## src/rtl/fifo_ctrl_if.sv

```systemverilog
// -----------------------------------------------------------------------------
// fifo_ctrl_if
// Request/status bundle between the FIFO top and its pointer/occupancy
// controller (fifo_ctrl).
//
// Parameters
//   DEPTH : number of register entries (power of two, >= 2)
//   AW    : pointer width, log2(DEPTH)
//
// Signals
//   wr_en, rd_en        : per-cycle write / read requests (top -> ctrl)
//   wr_sel[DEPTH]       : one-hot register-entry write enable (ctrl -> top)
//   rd_addr[AW]         : registered read-mux select (ctrl -> top)
//   data_count[AW+1]    : occupancy 0..DEPTH
//   full, empty         : occupancy flags
//   wr_ack, wr_err      : write accepted / rejected (cycle after request)
//   rd_ack, rd_err      : read accepted / rejected (cycle after request)
//   almost_full/empty   : only when FIFO_CTRL_ALMOST_EN is defined
//
// Modports
//   master : FIFO top side (drives requests)
//   slave  : controller side (drives selects and status)
// -----------------------------------------------------------------------------
interface fifo_ctrl_if #(
    parameter int DEPTH = 8,
    parameter int AW    = $clog2(DEPTH)
);
    logic             wr_en;
    logic             rd_en;
    logic [DEPTH-1:0] wr_sel;
    logic [AW-1:0]    rd_addr;
    logic [AW:0]      data_count;
    logic             full;
    logic             empty;
    logic             wr_ack;
    logic             wr_err;
    logic             rd_ack;
    logic             rd_err;
`ifdef FIFO_CTRL_ALMOST_EN
    logic             almost_full;
    logic             almost_empty;
`endif

    modport master (
        output wr_en,
        output rd_en,
        input  wr_sel,
        input  rd_addr,
        input  data_count,
        input  full,
        input  empty,
        input  wr_ack,
        input  wr_err,
        input  rd_ack,
`ifdef FIFO_CTRL_ALMOST_EN
        input  almost_full,
        input  almost_empty,
`endif
        input  rd_err
    );

    modport slave (
        input  wr_en,
        input  rd_en,
        output wr_sel,
        output rd_addr,
        output data_count,
        output full,
        output empty,
        output wr_ack,
        output wr_err,
        output rd_ack,
`ifdef FIFO_CTRL_ALMOST_EN
        output almost_full,
        output almost_empty,
`endif
        output rd_err
    );
endinterface

```

## src/rtl/fifo_ctrl.sv

```systemverilog
// -----------------------------------------------------------------------------
// fifo_ctrl
// Pointer, occupancy and status controller for a DEPTH-entry register-file
// FIFO. Holds no data: it drives the one-hot write enables of the register
// bank and the registered select of the output read mux.
//
// Ports
//   clk      : rising-edge clock
//   reset_n  : asynchronous assert, synchronously released, active-low reset
//   bus      : fifo_ctrl_if.slave (requests in; wr_sel, rd_addr, count,
//              full/empty and ack/err status out)
//
// Optional feature
//   FIFO_CTRL_ALMOST_EN : when defined, adds almost_full (count == DEPTH-1)
//                         and almost_empty (count == 1) to the interface.
//
// Behaviour summary
//   - A write is accepted when wr_en & ~rd_en & ~full; wr_sel is the one-hot
//     of the tail pointer in that same cycle so the entry captures on the edge.
//   - A read is accepted when rd_en & ~wr_en & ~empty; rd_addr registers the
//     head pointer so mux data is valid in the cycle rd_ack is high.
//   - Simultaneous requests are ignored (NO_OP).
//   - ack/err are Moore outputs of the state, one cycle after the request.
// -----------------------------------------------------------------------------
module fifo_ctrl #(
    parameter int DEPTH = 8,
    parameter int AW    = $clog2(DEPTH)
) (
    input  logic          clk,
    input  logic          reset_n,
    fifo_ctrl_if.slave    bus
);

    typedef enum logic [2:0] {
        ST_INIT     = 3'd0,
        ST_NO_OP    = 3'd1,
        ST_WRITE    = 3'd2,
        ST_WR_ERROR = 3'd3,
        ST_READ     = 3'd4,
        ST_RD_ERROR = 3'd5
    } state_t;

    localparam logic [AW:0] COUNT_FULL = (AW+1)'(DEPTH);

    state_t          state_reg,   state_next;
    logic [AW-1:0]   head_reg,    head_next;
    logic [AW-1:0]   tail_reg,    tail_next;
    logic [AW:0]     count_reg,   count_next;
    logic [AW-1:0]   rd_addr_reg, rd_addr_next;

    logic            wr_req;
    logic            rd_req;
    logic            wr_accept;
    logic            rd_accept;
    logic            full_w;
    logic            empty_w;
    logic [DEPTH-1:0] wr_sel_w;

    logic            wr_ack_w;
    logic            wr_err_w;
    logic            rd_ack_w;
    logic            rd_err_w;

    // Occupancy flags come straight from the count register, so they show
    // the post-edge occupancy and fall to their reset values as soon as the
    // asynchronous reset clears the count.
    assign full_w  = (count_reg == COUNT_FULL);
    assign empty_w = (count_reg == '0);

    // Only a lone request is considered; both-at-once is a no-op.
    assign wr_req = bus.wr_en & ~bus.rd_en;
    assign rd_req = bus.rd_en & ~bus.wr_en;

    // reset_n gates the write enable so no register entry can be written
    // while reset is held, even if wr_en is high.
    assign wr_accept = wr_req & ~full_w & reset_n;
    assign rd_accept = rd_req & ~empty_w;

    // One-hot decode of the tail pointer into per-entry write enables.
    generate
        for (genvar gi = 0; gi < DEPTH; gi++) begin : g_wr_sel
            assign wr_sel_w[gi] = wr_accept & (tail_reg == AW'(gi));
        end
    endgenerate

    // State and pointer registers.
    always_ff @(posedge clk or negedge reset_n) begin
        if (!reset_n) begin
            state_reg   <= ST_INIT;
            head_reg    <= '0;
            tail_reg    <= '0;
            count_reg   <= '0;
            rd_addr_reg <= '0;
        end else begin
            state_reg   <= state_next;
            head_reg    <= head_next;
            tail_reg    <= tail_next;
            count_reg   <= count_next;
            rd_addr_reg <= rd_addr_next;
        end
    end

    // Next-state, pointer updates and Moore status decode.
    always_comb begin
        state_next   = ST_NO_OP;
        head_next    = head_reg;
        tail_next    = tail_reg;
        count_next   = count_reg;
        rd_addr_next = rd_addr_reg;
        wr_ack_w     = 1'b0;
        wr_err_w     = 1'b0;
        rd_ack_w     = 1'b0;
        rd_err_w     = 1'b0;

        if (wr_req) begin
            state_next = full_w ? ST_WR_ERROR : ST_WRITE;
        end else if (rd_req) begin
            state_next = empty_w ? ST_RD_ERROR : ST_READ;
        end

        // Pointers wrap by natural AW-bit overflow; accept conditions keep
        // the count inside 0..DEPTH.
        if (wr_accept) begin
            tail_next  = tail_reg + AW'(1);
            count_next = count_reg + (AW+1)'(1);
        end else if (rd_accept) begin
            rd_addr_next = head_reg;
            head_next    = head_reg + AW'(1);
            count_next   = count_reg - (AW+1)'(1);
        end

        unique case (state_reg)
            ST_WRITE:    wr_ack_w = 1'b1;
            ST_WR_ERROR: wr_err_w = 1'b1;
            ST_READ:     rd_ack_w = 1'b1;
            ST_RD_ERROR: rd_err_w = 1'b1;
            default:     ;
        endcase
    end

    assign bus.wr_sel     = wr_sel_w;
    assign bus.rd_addr    = rd_addr_reg;
    assign bus.data_count = count_reg;
    assign bus.full       = full_w;
    assign bus.empty      = empty_w;
    assign bus.wr_ack     = wr_ack_w;
    assign bus.wr_err     = wr_err_w;
    assign bus.rd_ack     = rd_ack_w;
    assign bus.rd_err     = rd_err_w;

`ifdef FIFO_CTRL_ALMOST_EN
    assign bus.almost_full  = (count_reg == COUNT_FULL - (AW+1)'(1));
    assign bus.almost_empty = (count_reg == (AW+1)'(1));
`endif

endmodule

```

## src/flat_wrapper.sv

```systemverilog
// flat-port wrapper written by rule: the top's interface ports become plain ports
module fifo_ctrl_flat 
#(
    parameter int DEPTH = 8,
    parameter int AW    = $clog2(DEPTH)
)
  (clk, reset_n, bus_wr_en, bus_rd_en, bus_wr_sel, bus_rd_addr, bus_data_count, bus_full, bus_empty, bus_wr_ack, bus_wr_err, bus_rd_ack, bus_rd_err);
  fifo_ctrl_if #(.DEPTH(DEPTH), .AW(AW)) bus_i ();
  input  logic clk;
  input  logic reset_n;
  input wire logic [$bits(bus_i.wr_en)-1:0] bus_wr_en;
  input wire logic [$bits(bus_i.rd_en)-1:0] bus_rd_en;
  output wire logic [$bits(bus_i.wr_sel)-1:0] bus_wr_sel;
  output wire logic [$bits(bus_i.rd_addr)-1:0] bus_rd_addr;
  output wire logic [$bits(bus_i.data_count)-1:0] bus_data_count;
  output wire logic [$bits(bus_i.full)-1:0] bus_full;
  output wire logic [$bits(bus_i.empty)-1:0] bus_empty;
  output wire logic [$bits(bus_i.wr_ack)-1:0] bus_wr_ack;
  output wire logic [$bits(bus_i.wr_err)-1:0] bus_wr_err;
  output wire logic [$bits(bus_i.rd_ack)-1:0] bus_rd_ack;
  output wire logic [$bits(bus_i.rd_err)-1:0] bus_rd_err;
  assign bus_i.wr_en = bus_wr_en;
  assign bus_i.rd_en = bus_rd_en;
  assign bus_wr_sel = bus_i.wr_sel;
  assign bus_rd_addr = bus_i.rd_addr;
  assign bus_data_count = bus_i.data_count;
  assign bus_full = bus_i.full;
  assign bus_empty = bus_i.empty;
  assign bus_wr_ack = bus_i.wr_ack;
  assign bus_wr_err = bus_i.wr_err;
  assign bus_rd_ack = bus_i.rd_ack;
  assign bus_rd_err = bus_i.rd_err;
  fifo_ctrl #(.DEPTH(DEPTH), .AW(AW)) u_core (.clk(clk), .reset_n(reset_n), .bus(bus_i));
endmodule
```

## config.mk

```make
export PLATFORM = asap7
export DESIGN_NAME = fifo_ctrl_flat
export DESIGN_NICKNAME = d
export VERILOG_FILES = /design/src/rtl/fifo_ctrl_if.sv /design/src/rtl/fifo_ctrl.sv /design/src/flat_wrapper.sv
export SDC_FILE = /design/constraint.sdc
export NUM_CORES = 1
export LEC_CHECK = 0
export ABC_CLOCK_PERIOD_IN_PS = 390
export BUFFER_PORTS_ARGS = -buffer_cell BUFx2_ASAP7_75t_R
export CAP_MARGIN = 20
export CORE_ASPECT_RATIO = 0.6
export CORE_MARGIN = 1.5
export CORE_UTILIZATION = 40
export CORNER = TC
export DETAILED_ROUTE_END_ITERATION = 6
export GPL_TIMING_DRIVEN = 0
export PLACE_DENSITY = 0.67
export SYNTH_ARGS = -nofsm -noshare
export SYNTH_HDL_FRONTEND = slang
export SYNTH_SLANG_ARGS = --single-unit
```

## constraint.sdc

```tcl
# times in ps, capacitances in fF
create_clock -name clk -period 390 [get_ports clk]
set_input_delay 58.5 -clock clk [delete_from_list [all_inputs] [get_ports clk]]
set_output_delay 58.5 -clock clk [all_outputs]
set_load 2 [all_outputs]
```

==> results.txt, run 1 <==
status - finished, final reports clean
die width - 10.5 um
post-route cell area - 17.1 um2
Largest register FFs - 4
TritonCTS Buffers - 3
IO buf count - 24
Overflow after GRT - 0
#FFs+latches synth - 16
Cell Int Power - 0.145 mW
startpoint type of the worst setup path - flip-flop
fillcell total - 173
number of routed nets with antenna violations - 0
Post-Syn Area per Cell - 0.149 um2
Yosys warnings - 1
slew margin rel. - 70.8%
measured slew at the worst slew-check pin - 93.6 ps
# diodes - 0
final worst-path cycle share - 92.7%
Max Cap Viol - 0
Final GP Congestion - 0.464
top cells by count, synth - 16 x DFFASRHQNx1, 16 x INVx1, 10 x AND3x1
WL/cell - 1.44 um
fraction of layout instances using a drive strength above 1 - 40.6%
IR drop worst, VDD - 2.67 mV
Clock Latency Late Sink - 44 ps
remaining routing DRC violations - 0
Fin. Hold Viols - 0
TritonCTS clock tree - built
Clk pwr share - 13.6%
Top FF cell, synth - DFFASRHQNx1
Via-to-Cell Ratio - 5.48
RSZ-0062 raised after global routing - false
Post-CTS Resized - 0
number of global-route vias before repair - 855
share of the synthesized area in the top cell type - 45.2%
register area share after synthesis - 45.2%
Worst Path Class, Setup - flip-flop to output port
worst min path class - input pin to async pin
Post-Route Skew - 3.61 ps
Cell variety after synth - 27
global-route wire length before repair - 387 um
worst r2r src - u_core.bus.data_count[2]$_DFFE_PN0P_
dpl ws - 76.0 ps
DR vias - 904
Sequential Power Share - 44.9%
GRT Resource Usage Total - 3.79%
register area - 6.07 um2
largest area contributor in the netlist - DFFASRHQNx1
largest cells by area after synthesis - DFFASRHQNx1 45%, XNOR2x2 7.2%, AND3x1 6.5%, INVx1 5.2%, AND2x2 3.3%
Area after DPL - 16.8 um2
final period demand of the worst path - 361 ps
# setup viols final - 0
Clock Root Buffer - BUFx2
NumNets Final - 139
FP Rows - 16
Sum Neg Setup Slack - 0 ps
total power - 0.237 mW
Leak - 12.0 nW
CORE AREA - 32.2 um2
power share of the combinational group - 41.6%
Cell Area, Synth - 13.4 um2
worst reg2reg path endpoint - u_core.bus.data_count[2]$_DFFE_PN0P_
fin. max-slew vios - 0
Ports - 25
Multi-input gate area - 6.02 um2
CP Capture Type - output port
largest net degree at the start of global routing - 22
Syn Inst Count - 90
Net Sw Power - 0.0922 mW
Final Routed Wirelength - 238 um
initial DRC count - 13
TritonCTS Sinks - 16
Pre-antenna DRT Iters - 2
maximum clock rate - 2770 MHz
Clock Tree Buf Depth - 2
final setup margin - 28.5 ps
Hold-fix buffers, CTS - 0
setup bufs post-CTS - 0
Reg2Reg Setup Slack - 73 ps
synth-to-layout area growth - 27.8%
Initial Util - 41.7%
WP data arrival - 303 ps
die area - 78.4 um2
CTS clk-pin slew, worst paths - 29 ps
switching share of total power - 38.8%
post-detail-place hpwl - 195 um
die height - 7.49 um
critical path peak fanout - 10
WP data required - 332 ps
CTS HTree Levels - 1
ys async rst share - 100%
PwrDens - 13800 nW/um2
worst reg2reg path depth - 8
layout by cell type, fill, tap and decap left out:
cell type,synthesis,routed
AND2x2,5,5
AND3x1,10,10
AND4x1,2,2
AND4x2,3,3
AND5x1,2,2
AO21x1,1,1
AO32x1,2,2
AOI211x1,1,1
AOI21x1,1,1
BUFx2,1,28
BUFx6f,3,3
BUFx8,0,1
DFFASRHQNx1,16,16
FAx1,1,1
INVx1,16,16
INVx3,1,1
NAND2x1,3,3
NAND2x2,1,1
NAND3x2,1,1
NOR2x1,3,3
OA211x2,2,2
OA21x2,3,3
OAI21x1,1,1
OR3x1,2,2
TIEHIx1,1,16
XNOR2x1,1,1
XNOR2x2,6,6
XOR2x1,1,1
cell families after synthesis:
group / count (synthesis) / share of synthesized area [%]
buf+inv: 21 / 9.57
simple gates: 32 / 24.1
other cells: 1 / 0.326
xor+xnor: 8 / 9.78
fa+ha+maj: 1 / 1.52
compound gates: 11 / 9.46
flops: 16 / 45.2
power by group through the flow:
stage	combinational [mW]	sequential, mW	clock [mW]
after CTS	0.0997	0.107	0.0323
after global routing	0.104	0.108	0.0340
after detailed placement	0.0991	0.108	0
final	0.0987	0.106	0.0322
after floorplan	0.0764	0.105	0
after global placement	0.0983	0.107	0
critical path, cell delays in order, from the launching register on:
cell and delay [ps]:
DFFASRHQNx1 83, NAND3x2 33, OA211x2 37, BUFx6f 24, AND2x2 23, AND4x2 34
BUFx2 22
routing by layer:
| metal | part of all wire, % | routed length, um | GRT usage (%) | vias to the layer above |
|---|---|---|---|---|
| M3 | 44 | 105 | 7.04 | 39 |
| M7 | 0 | 0 | 0 | - |
| M1 | - | - | - | 358 |
| M5 | 5.0 | 12 | 1.22 | 0 |
| M2 | 42 | 99 | 7.90 | 488 |
| M6 | 0 | 0 | 0 | 0 |
| M4 | 8.8 | 21 | 2.46 | 19 |
through the flow:
stage,hold WS [ps],std cells,utilization (%)
floorplan,37.3,105,-
global placement,62.7,161,52.0
detailed placement,63.6,161,52.0
CTS,20.4,165,53.3
global route,18.4,165,53.3
finish,17.5,165,53.3
layout make-up:
cell class                      count  share of cell area, %
Buffer                              4                   2.98
Clock buffer                        4                   2.30
Inverter                           17                   4.51
Multi-Input combinational cell     52                   35.1
Sequential cell                    16                   35.4
Tap cell                           32                   5.44
Tie cell                           16                   4.08
Timing Repair Buffer               24                   10.2
worst max-delay path by stage:
stage	startpoint	to	slack (ps)
2_1_floorplan	u_core.bus.data_count[2]$_DFFE_PN0P_	u_core.bus.data_count[2]$_DFFE_PN0P_	95
3_3_place_gp	u_core.bus.data_count[2]$_DFFE_PN0P_	u_core.bus.data_count[2]$_DFFE_PN0P_	81
3_5_place_dp	u_core.bus.data_count[2]$_DFFE_PN0P_	u_core.bus.data_count[2]$_DFFE_PN0P_	76
4_1_cts	u_core.bus.data_count[2]$_DFFE_PN0P_	bus_wr_sel[1]	28
5_1_grt	u_core.bus.data_count[2]$_DFFE_PN0P_	bus_wr_sel[1]	18
6_report	u_core.bus.data_count[2]$_DFFE_PN0P_	bus_wr_sel[1]	29
No activity file was read; power rests on OpenSTA's default activity.
==> inputs of run 2 (changes only) <==
- CELL_PAD_IN_SITES_DETAIL_PLACEMENT: unset -> 0
- CELL_PAD_IN_SITES_GLOBAL_PLACEMENT: unset -> 2
- CORE_UTILIZATION: 40 -> 35
- PLACE_DENSITY: 0.67 -> 0.83
==> run 2 against run 1 <==
Compared with the run above:
- final area grew 0.34%
- worst hold slack better by 1.4 ps
- sequential power is essentially flat
- sequential share of layout area decreased by 0.12 points
- via count grew 5.5%
- largest power group unchanged
- clock power barely moved
- clock skew decreased by 0.46 ps
- flip-flop and latch count is the same
- critical endpoint is now bus_wr_sel[5]
- global-route usage decreased by 0.16 points
==> results.txt, run 2 (synthesis gave the netlist of run 1 again) <==
status - finished, final reports clean
worst min path class - input pin to async pin
Post-Route Skew - 3.15 ps
most common cell after layout, fill and taps aside - BUFx2
PwrDens - 13800 nW/um2
CP Capture Type - output port
Final GP Congestion - 0.495
critical path peak fanout - 10
CP Buf/Inv Count - 2
slew margin rel. - 69.9%
Final Routed Wirelength - 243 um
Clock Latency Late Sink - 44 ps
largest net degree at the start of global routing - 22
worst reg2reg path depth - 8
Ports - 25
die height - 7.80 um
fraction of layout instances using a drive strength above 1 - 40.6%
synth-to-layout area growth - 28.3%
Pre-antenna DRT Iters - 2
Reg2Reg Setup Slack - 77 ps
Fin. Hold Viols - 0
worst r2r src - u_core.bus.data_count[2]$_DFFE_PN0P_
M4 layer usage reported by global route - 2.78%
initial DRC count - 16
Top delay family on crit path - simple AND/OR/NAND/NOR gates
Post-CTS Resized - 0
final period demand of the worst path - 359 ps
fin. max-slew vios - 0
setup bufs post-CTS - 0
IR drop worst, VDD - 2.59 mV
remaining routing DRC violations - 0
WP data required - 332 ps
critical path, cell by cell - NAND3x2 -> OA211x2 -> BUFx6f -> AND2x2 -> AND4x2 -> BUFx2
CTS clk-pin slew, worst paths - 29 ps
slowest stage delay, CP - 83 ps
global-route wire length before repair - 396 um
NumNets Final - 139
TritonCTS clock tree - built
measured slew at the worst slew-check pin - 96.2 ps
worst reg2reg path endpoint - u_core.bus.data_count[2]$_DFFE_PN0P_
RSZ-0062 raised after global routing - false
Sum Neg Setup Slack - 0 ps
final worst-path cycle share - 92.0%
WP data arrival - 300 ps
maximum clock rate - 2790 MHz
TritonCTS Sinks - 16
CORE AREA - 36.4 um2
IO buf count - 24
die area - 85.7 um2
CTS HTree Levels - 1
number of global-route vias before repair - 867
Clock Tree Buf Depth - 2
die width - 11.0 um
# diodes - 0
Overflow after GRT - 0
Max Cap Viol - 0
number of routed nets with antenna violations - 0
DR vias - 954
Leak - 12.0 nW
Initial Util - 36.8%
Via-to-Cell Ratio - 5.71
startpoint type of the worst setup path - flip-flop
Clock Root Buffer - BUFx2
GRT M3 Usage - 6.32%
# setup viols final - 0
gr busiest metal - M2
most frequent cells in the layout - 28 x BUFx2, 16 x INVx1, 16 x DFFASRHQNx1, 16 x TIEHIx1, 10 x AND3x1
crit path max-delay cell type - DFFASRHQNx1
post-detail-place hpwl - 196 um
GRT Resource Usage Total - 3.63%
Worst Path Class, Setup - flip-flop to output port
WL/cell - 1.46 um
Hold-fix buffers, CTS - 0
final core utilization - 47.2%
Largest register FFs - 4
M2 Use GR - 7.61%
FP Rows - 17
TritonCTS Buffers - 3
==> run 2: cell counts in the layout (fill, tap and decap cells not counted) <==
No cell type changed its count.
==> run 2: stage by stage <==
stage | setup slack (ps) | std cells | cell area [um2] | power, mW | hold slack, ps
global route | 22.1 | 167 | 17.2 | 0.246 | 20.3
CTS | 29.6 | 167 | 17.2 | 0.239 | 21.9
detailed placement | 79.9 | 163 | 16.8 | 0.207 | 63.4
global placement | 80.4 | 163 | 16.8 | 0.206 | 63.2
finish | 31.1 | 167 | 17.2 | 0.237 | 18.9
floorplan | 95.5 | 105 | 14.1 | 0.182 | 37.3
==> run 2: where the power goes <==
part	total, mW	internal (mW)	switching (mW)
registers	0.107	0.0777	0.0290
clock network	0.0324	0.0165	0.0159
logic	0.0982	0.0510	0.0472
==> run 2: worst max-delay path by stage <==
stage,start,end,slack (ps),cells past startpoint
floorplan,u_core.bus.data_count[2]$_DFFE_PN0P_,u_core.bus.data_count[2]$_DFFE_PN0P_,95,8
global placement,u_core.bus.data_count[2]$_DFFE_PN0P_,u_core.bus.data_count[2]$_DFFE_PN0P_,80,8
detailed placement,u_core.bus.data_count[2]$_DFFE_PN0P_,u_core.bus.data_count[2]$_DFFE_PN0P_,80,8
CTS,u_core.bus.data_count[2]$_DFFE_PN0P_,bus_wr_sel[5],30,6
global route,u_core.bus.data_count[2]$_DFFE_PN0P_,bus_wr_sel[5],22,6
finish,u_core.bus.data_count[2]$_DFFE_PN0P_,bus_wr_sel[5],31,6
==> run 2: per-layer routing <==
layer  share of wire, %  up-vias  wire length (um)
M7                    0        -                 0
M6                    0        0                 0
M5                  5.8        0                14
M4                   11       18                27
M3                   42       59               102
M2                   41      519                99
M1                    -      358                 -
==> run 2: cell type report <==
cell class | instances | area, um2
tie | 16 | 0.700
buffer | 4 | 0.510
multi-input combinational | 52 | 6.02
fill | 212 | 19.2
sequential | 16 | 6.07
inverter | 17 | 0.773
tap | 34 | 0.991
clock buffer | 4 | 0.394
timing repair buffer | 24 | 1.75
==> inputs of run 3 (changes only) <==
- CELL_PAD_IN_SITES_DETAIL_PLACEMENT: 0 -> 1
- PLACE_DENSITY: 0.83 -> unset
- PLACE_DENSITY_LB_ADDON: unset -> 0.3
==> run 3 against run 2 <==
Compared with the run above:
- maximum frequency is 0.34% lower
- sequential power hardly changed
- wire length is 6.2% higher
- via count is 0.52% lower
- non-clock buffer count stayed put
- critical path depth stayed put
- setup slack worse by 1.2 ps
- flip-flop and latch count stayed put
- critical path type unchanged
- global-route usage is 0.40 points higher
==> results.txt, run 3 (synthesis gave the netlist of run 1 again) <==
NumNets Final - 139
M2 Use GR - 9.49%
Post-Route Skew - 4.17 ps
Clock Latency Late Sink - 45 ps
# diodes - 0
M3 wire length - 110 um
number of routed nets with antenna violations - 0
Clock Root Buffer - BUFx2
CP Capture Type - output port
synth-to-layout area growth - 28.3%
status - finished, final reports clean
Final Routed Wirelength - 258 um
Finished Layout Cells - 167
most common cell after layout, fill and taps aside - BUFx2
PwrDens - 13800 nW/um2
maximum clock rate - 2780 MHz
CORE AREA - 36.4 um2
post-placement cell count - 163
Max Cap Viol - 0
post-detail-place hpwl - 209 um
number of global-route vias before repair - 900
startpoint type of the worst setup path - flip-flop
Sum Neg Setup Slack - 0 ps
Overflow after GRT - 0
Pre-antenna DRT Iters - 3
# setup viols final - 0
slew margin rel. - 70.6%
fraction of layout instances using a drive strength above 1 - 40.6%
TritonCTS Sinks - 16
worst r2r src - u_core.bus.data_count[2]$_DFFE_PN0P_
critical path peak fanout - 10
die height - 7.80 um
largest net degree at the start of global routing - 22
WL/cell - 1.54 um
Post-CTS Resized - 0
WP data required - 332 ps
measured slew at the worst slew-check pin - 94.0 ps
Clock Tree Buf Depth - 2
Initial Util - 36.8%
Ports - 25
final worst-path cycle share - 92.3%
GRT M3 Usage - 6.81%
TritonCTS Buffers - 3
M4 layer usage reported by global route - 2.50%
DR vias - 949
most frequent cells in the layout - 28 x BUFx2, 16 x INVx1, 16 x DFFASRHQNx1, 16 x TIEHIx1, 10 x AND3x1
Worst Setup SP - u_core.bus.data_count[2]$_DFFE_PN0P_
fin. max-slew vios - 0
Min Hold Slack - 21.2 ps
WL M4 - 21 um
CTS HTree Levels - 1
final core utilization - 47.2%
initial DRC count - 27
IO buf count - 24
WP data arrival - 302 ps
setup bufs post-CTS - 0
dpl ws - 75.0 ps
Via-to-Cell Ratio - 5.68
GRT Resource Usage Total - 4.03%
WL M2 - 113 um
final period demand of the worst path - 360 ps
global-route wire length before repair - 438 um
FP Rows - 17
IR drop worst, VDD - 2.53 mV
Final GP Congestion - 0.473
Fin. Hold Viols - 0
Largest register FFs - 4
fillcell total - 252
final setup margin - 29.9 ps
remaining routing DRC violations - 0
TritonCTS clock tree - built
worst min path class - input pin to async pin
gr busiest metal - M2
die area - 85.7 um2
Leak - 12.0 nW
CTS clk-pin slew, worst paths - 30 ps
Worst Path Class, Setup - flip-flop to output port
Hold-fix buffers, CTS - 0
RSZ-0062 raised after global routing - false
die width - 11.0 um
-- run 3: cell counts in the layout (fill, tap and decap cells not counted) --
Identical to the previous run, type by type.
-- run 3: critical path, cell delays in order, from the launching register on --
cell	delay, ps
DFFASRHQNx1	83
NAND3x2	33
OA211x2	36
BUFx6f	24
AND2x2	23
AND4x2	34
BUFx2	22
-- run 3: metal layers --
layer,vias up,share of wire (%)
M1,358,-
M2,526,44
M3,48,43
M4,17,8.1
M5,0,4.7
M6,0,0
M7,-,0
-- run 3: per-stage QoR --
stage | total power, mW | instance area (um2)
global route | 0.248 | 17.2
CTS | 0.240 | 17.2
floorplan | 0.182 | 14.1
detailed placement | 0.208 | 16.8
global placement | 0.206 | 16.8
finish | 0.238 | 17.2
-- run 3: worst paths after layout --
| kind | depth (start not counted) | to | slack (ps) |
|---|---|---|---|
| setup / recovery | 6 | bus_wr_sel[1] | 30 |
| hold / removal | 1 | u_core.head_reg[1]$_DFFE_PN0P_ | 21 |
| setup reg to reg | 8 | u_core.bus.data_count[2]$_DFFE_PN0P_ | 73 |
| hold reg to reg | 1 | u_core.head_reg[2]$_DFFE_PN0P_ | 62 |
| max in group asynchronous | 1 | u_core.bus.data_count[3]$_DFFE_PN0P_ | 344 |
| min in group clk | 2 | u_core.state_reg[2]$_DFF_PN0_ | 34 |
-- run 3: power breakdown --
| group | internal, mW | total (mW) | switching, mW |
|---|---|---|---|
| Combinational | 0.0510 | 0.0989 | 0.0478 |
| Clock | 0.0165 | 0.0322 | 0.0157 |
| Sequential | 0.0777 | 0.107 | 0.0293 |
| Total | 0.145 | 0.238 | 0.0929 |
-- run 3: final cells by class --
| class | instances | area [um2] | share of cell area [%] |
|---|---|---|---|
| inverter | 17 | 0.773 | 4.49 |
| tie | 16 | 0.700 | 4.07 |
| tap | 34 | 0.991 | 5.76 |
| sequential | 16 | 6.07 | 35.3 |
| clock buffer | 4 | 0.394 | 2.29 |
| timing repair buffer | 24 | 1.75 | 10.2 |
| buffer | 4 | 0.510 | 2.97 |
| multi-input combinational | 52 | 6.02 | 35.0 |
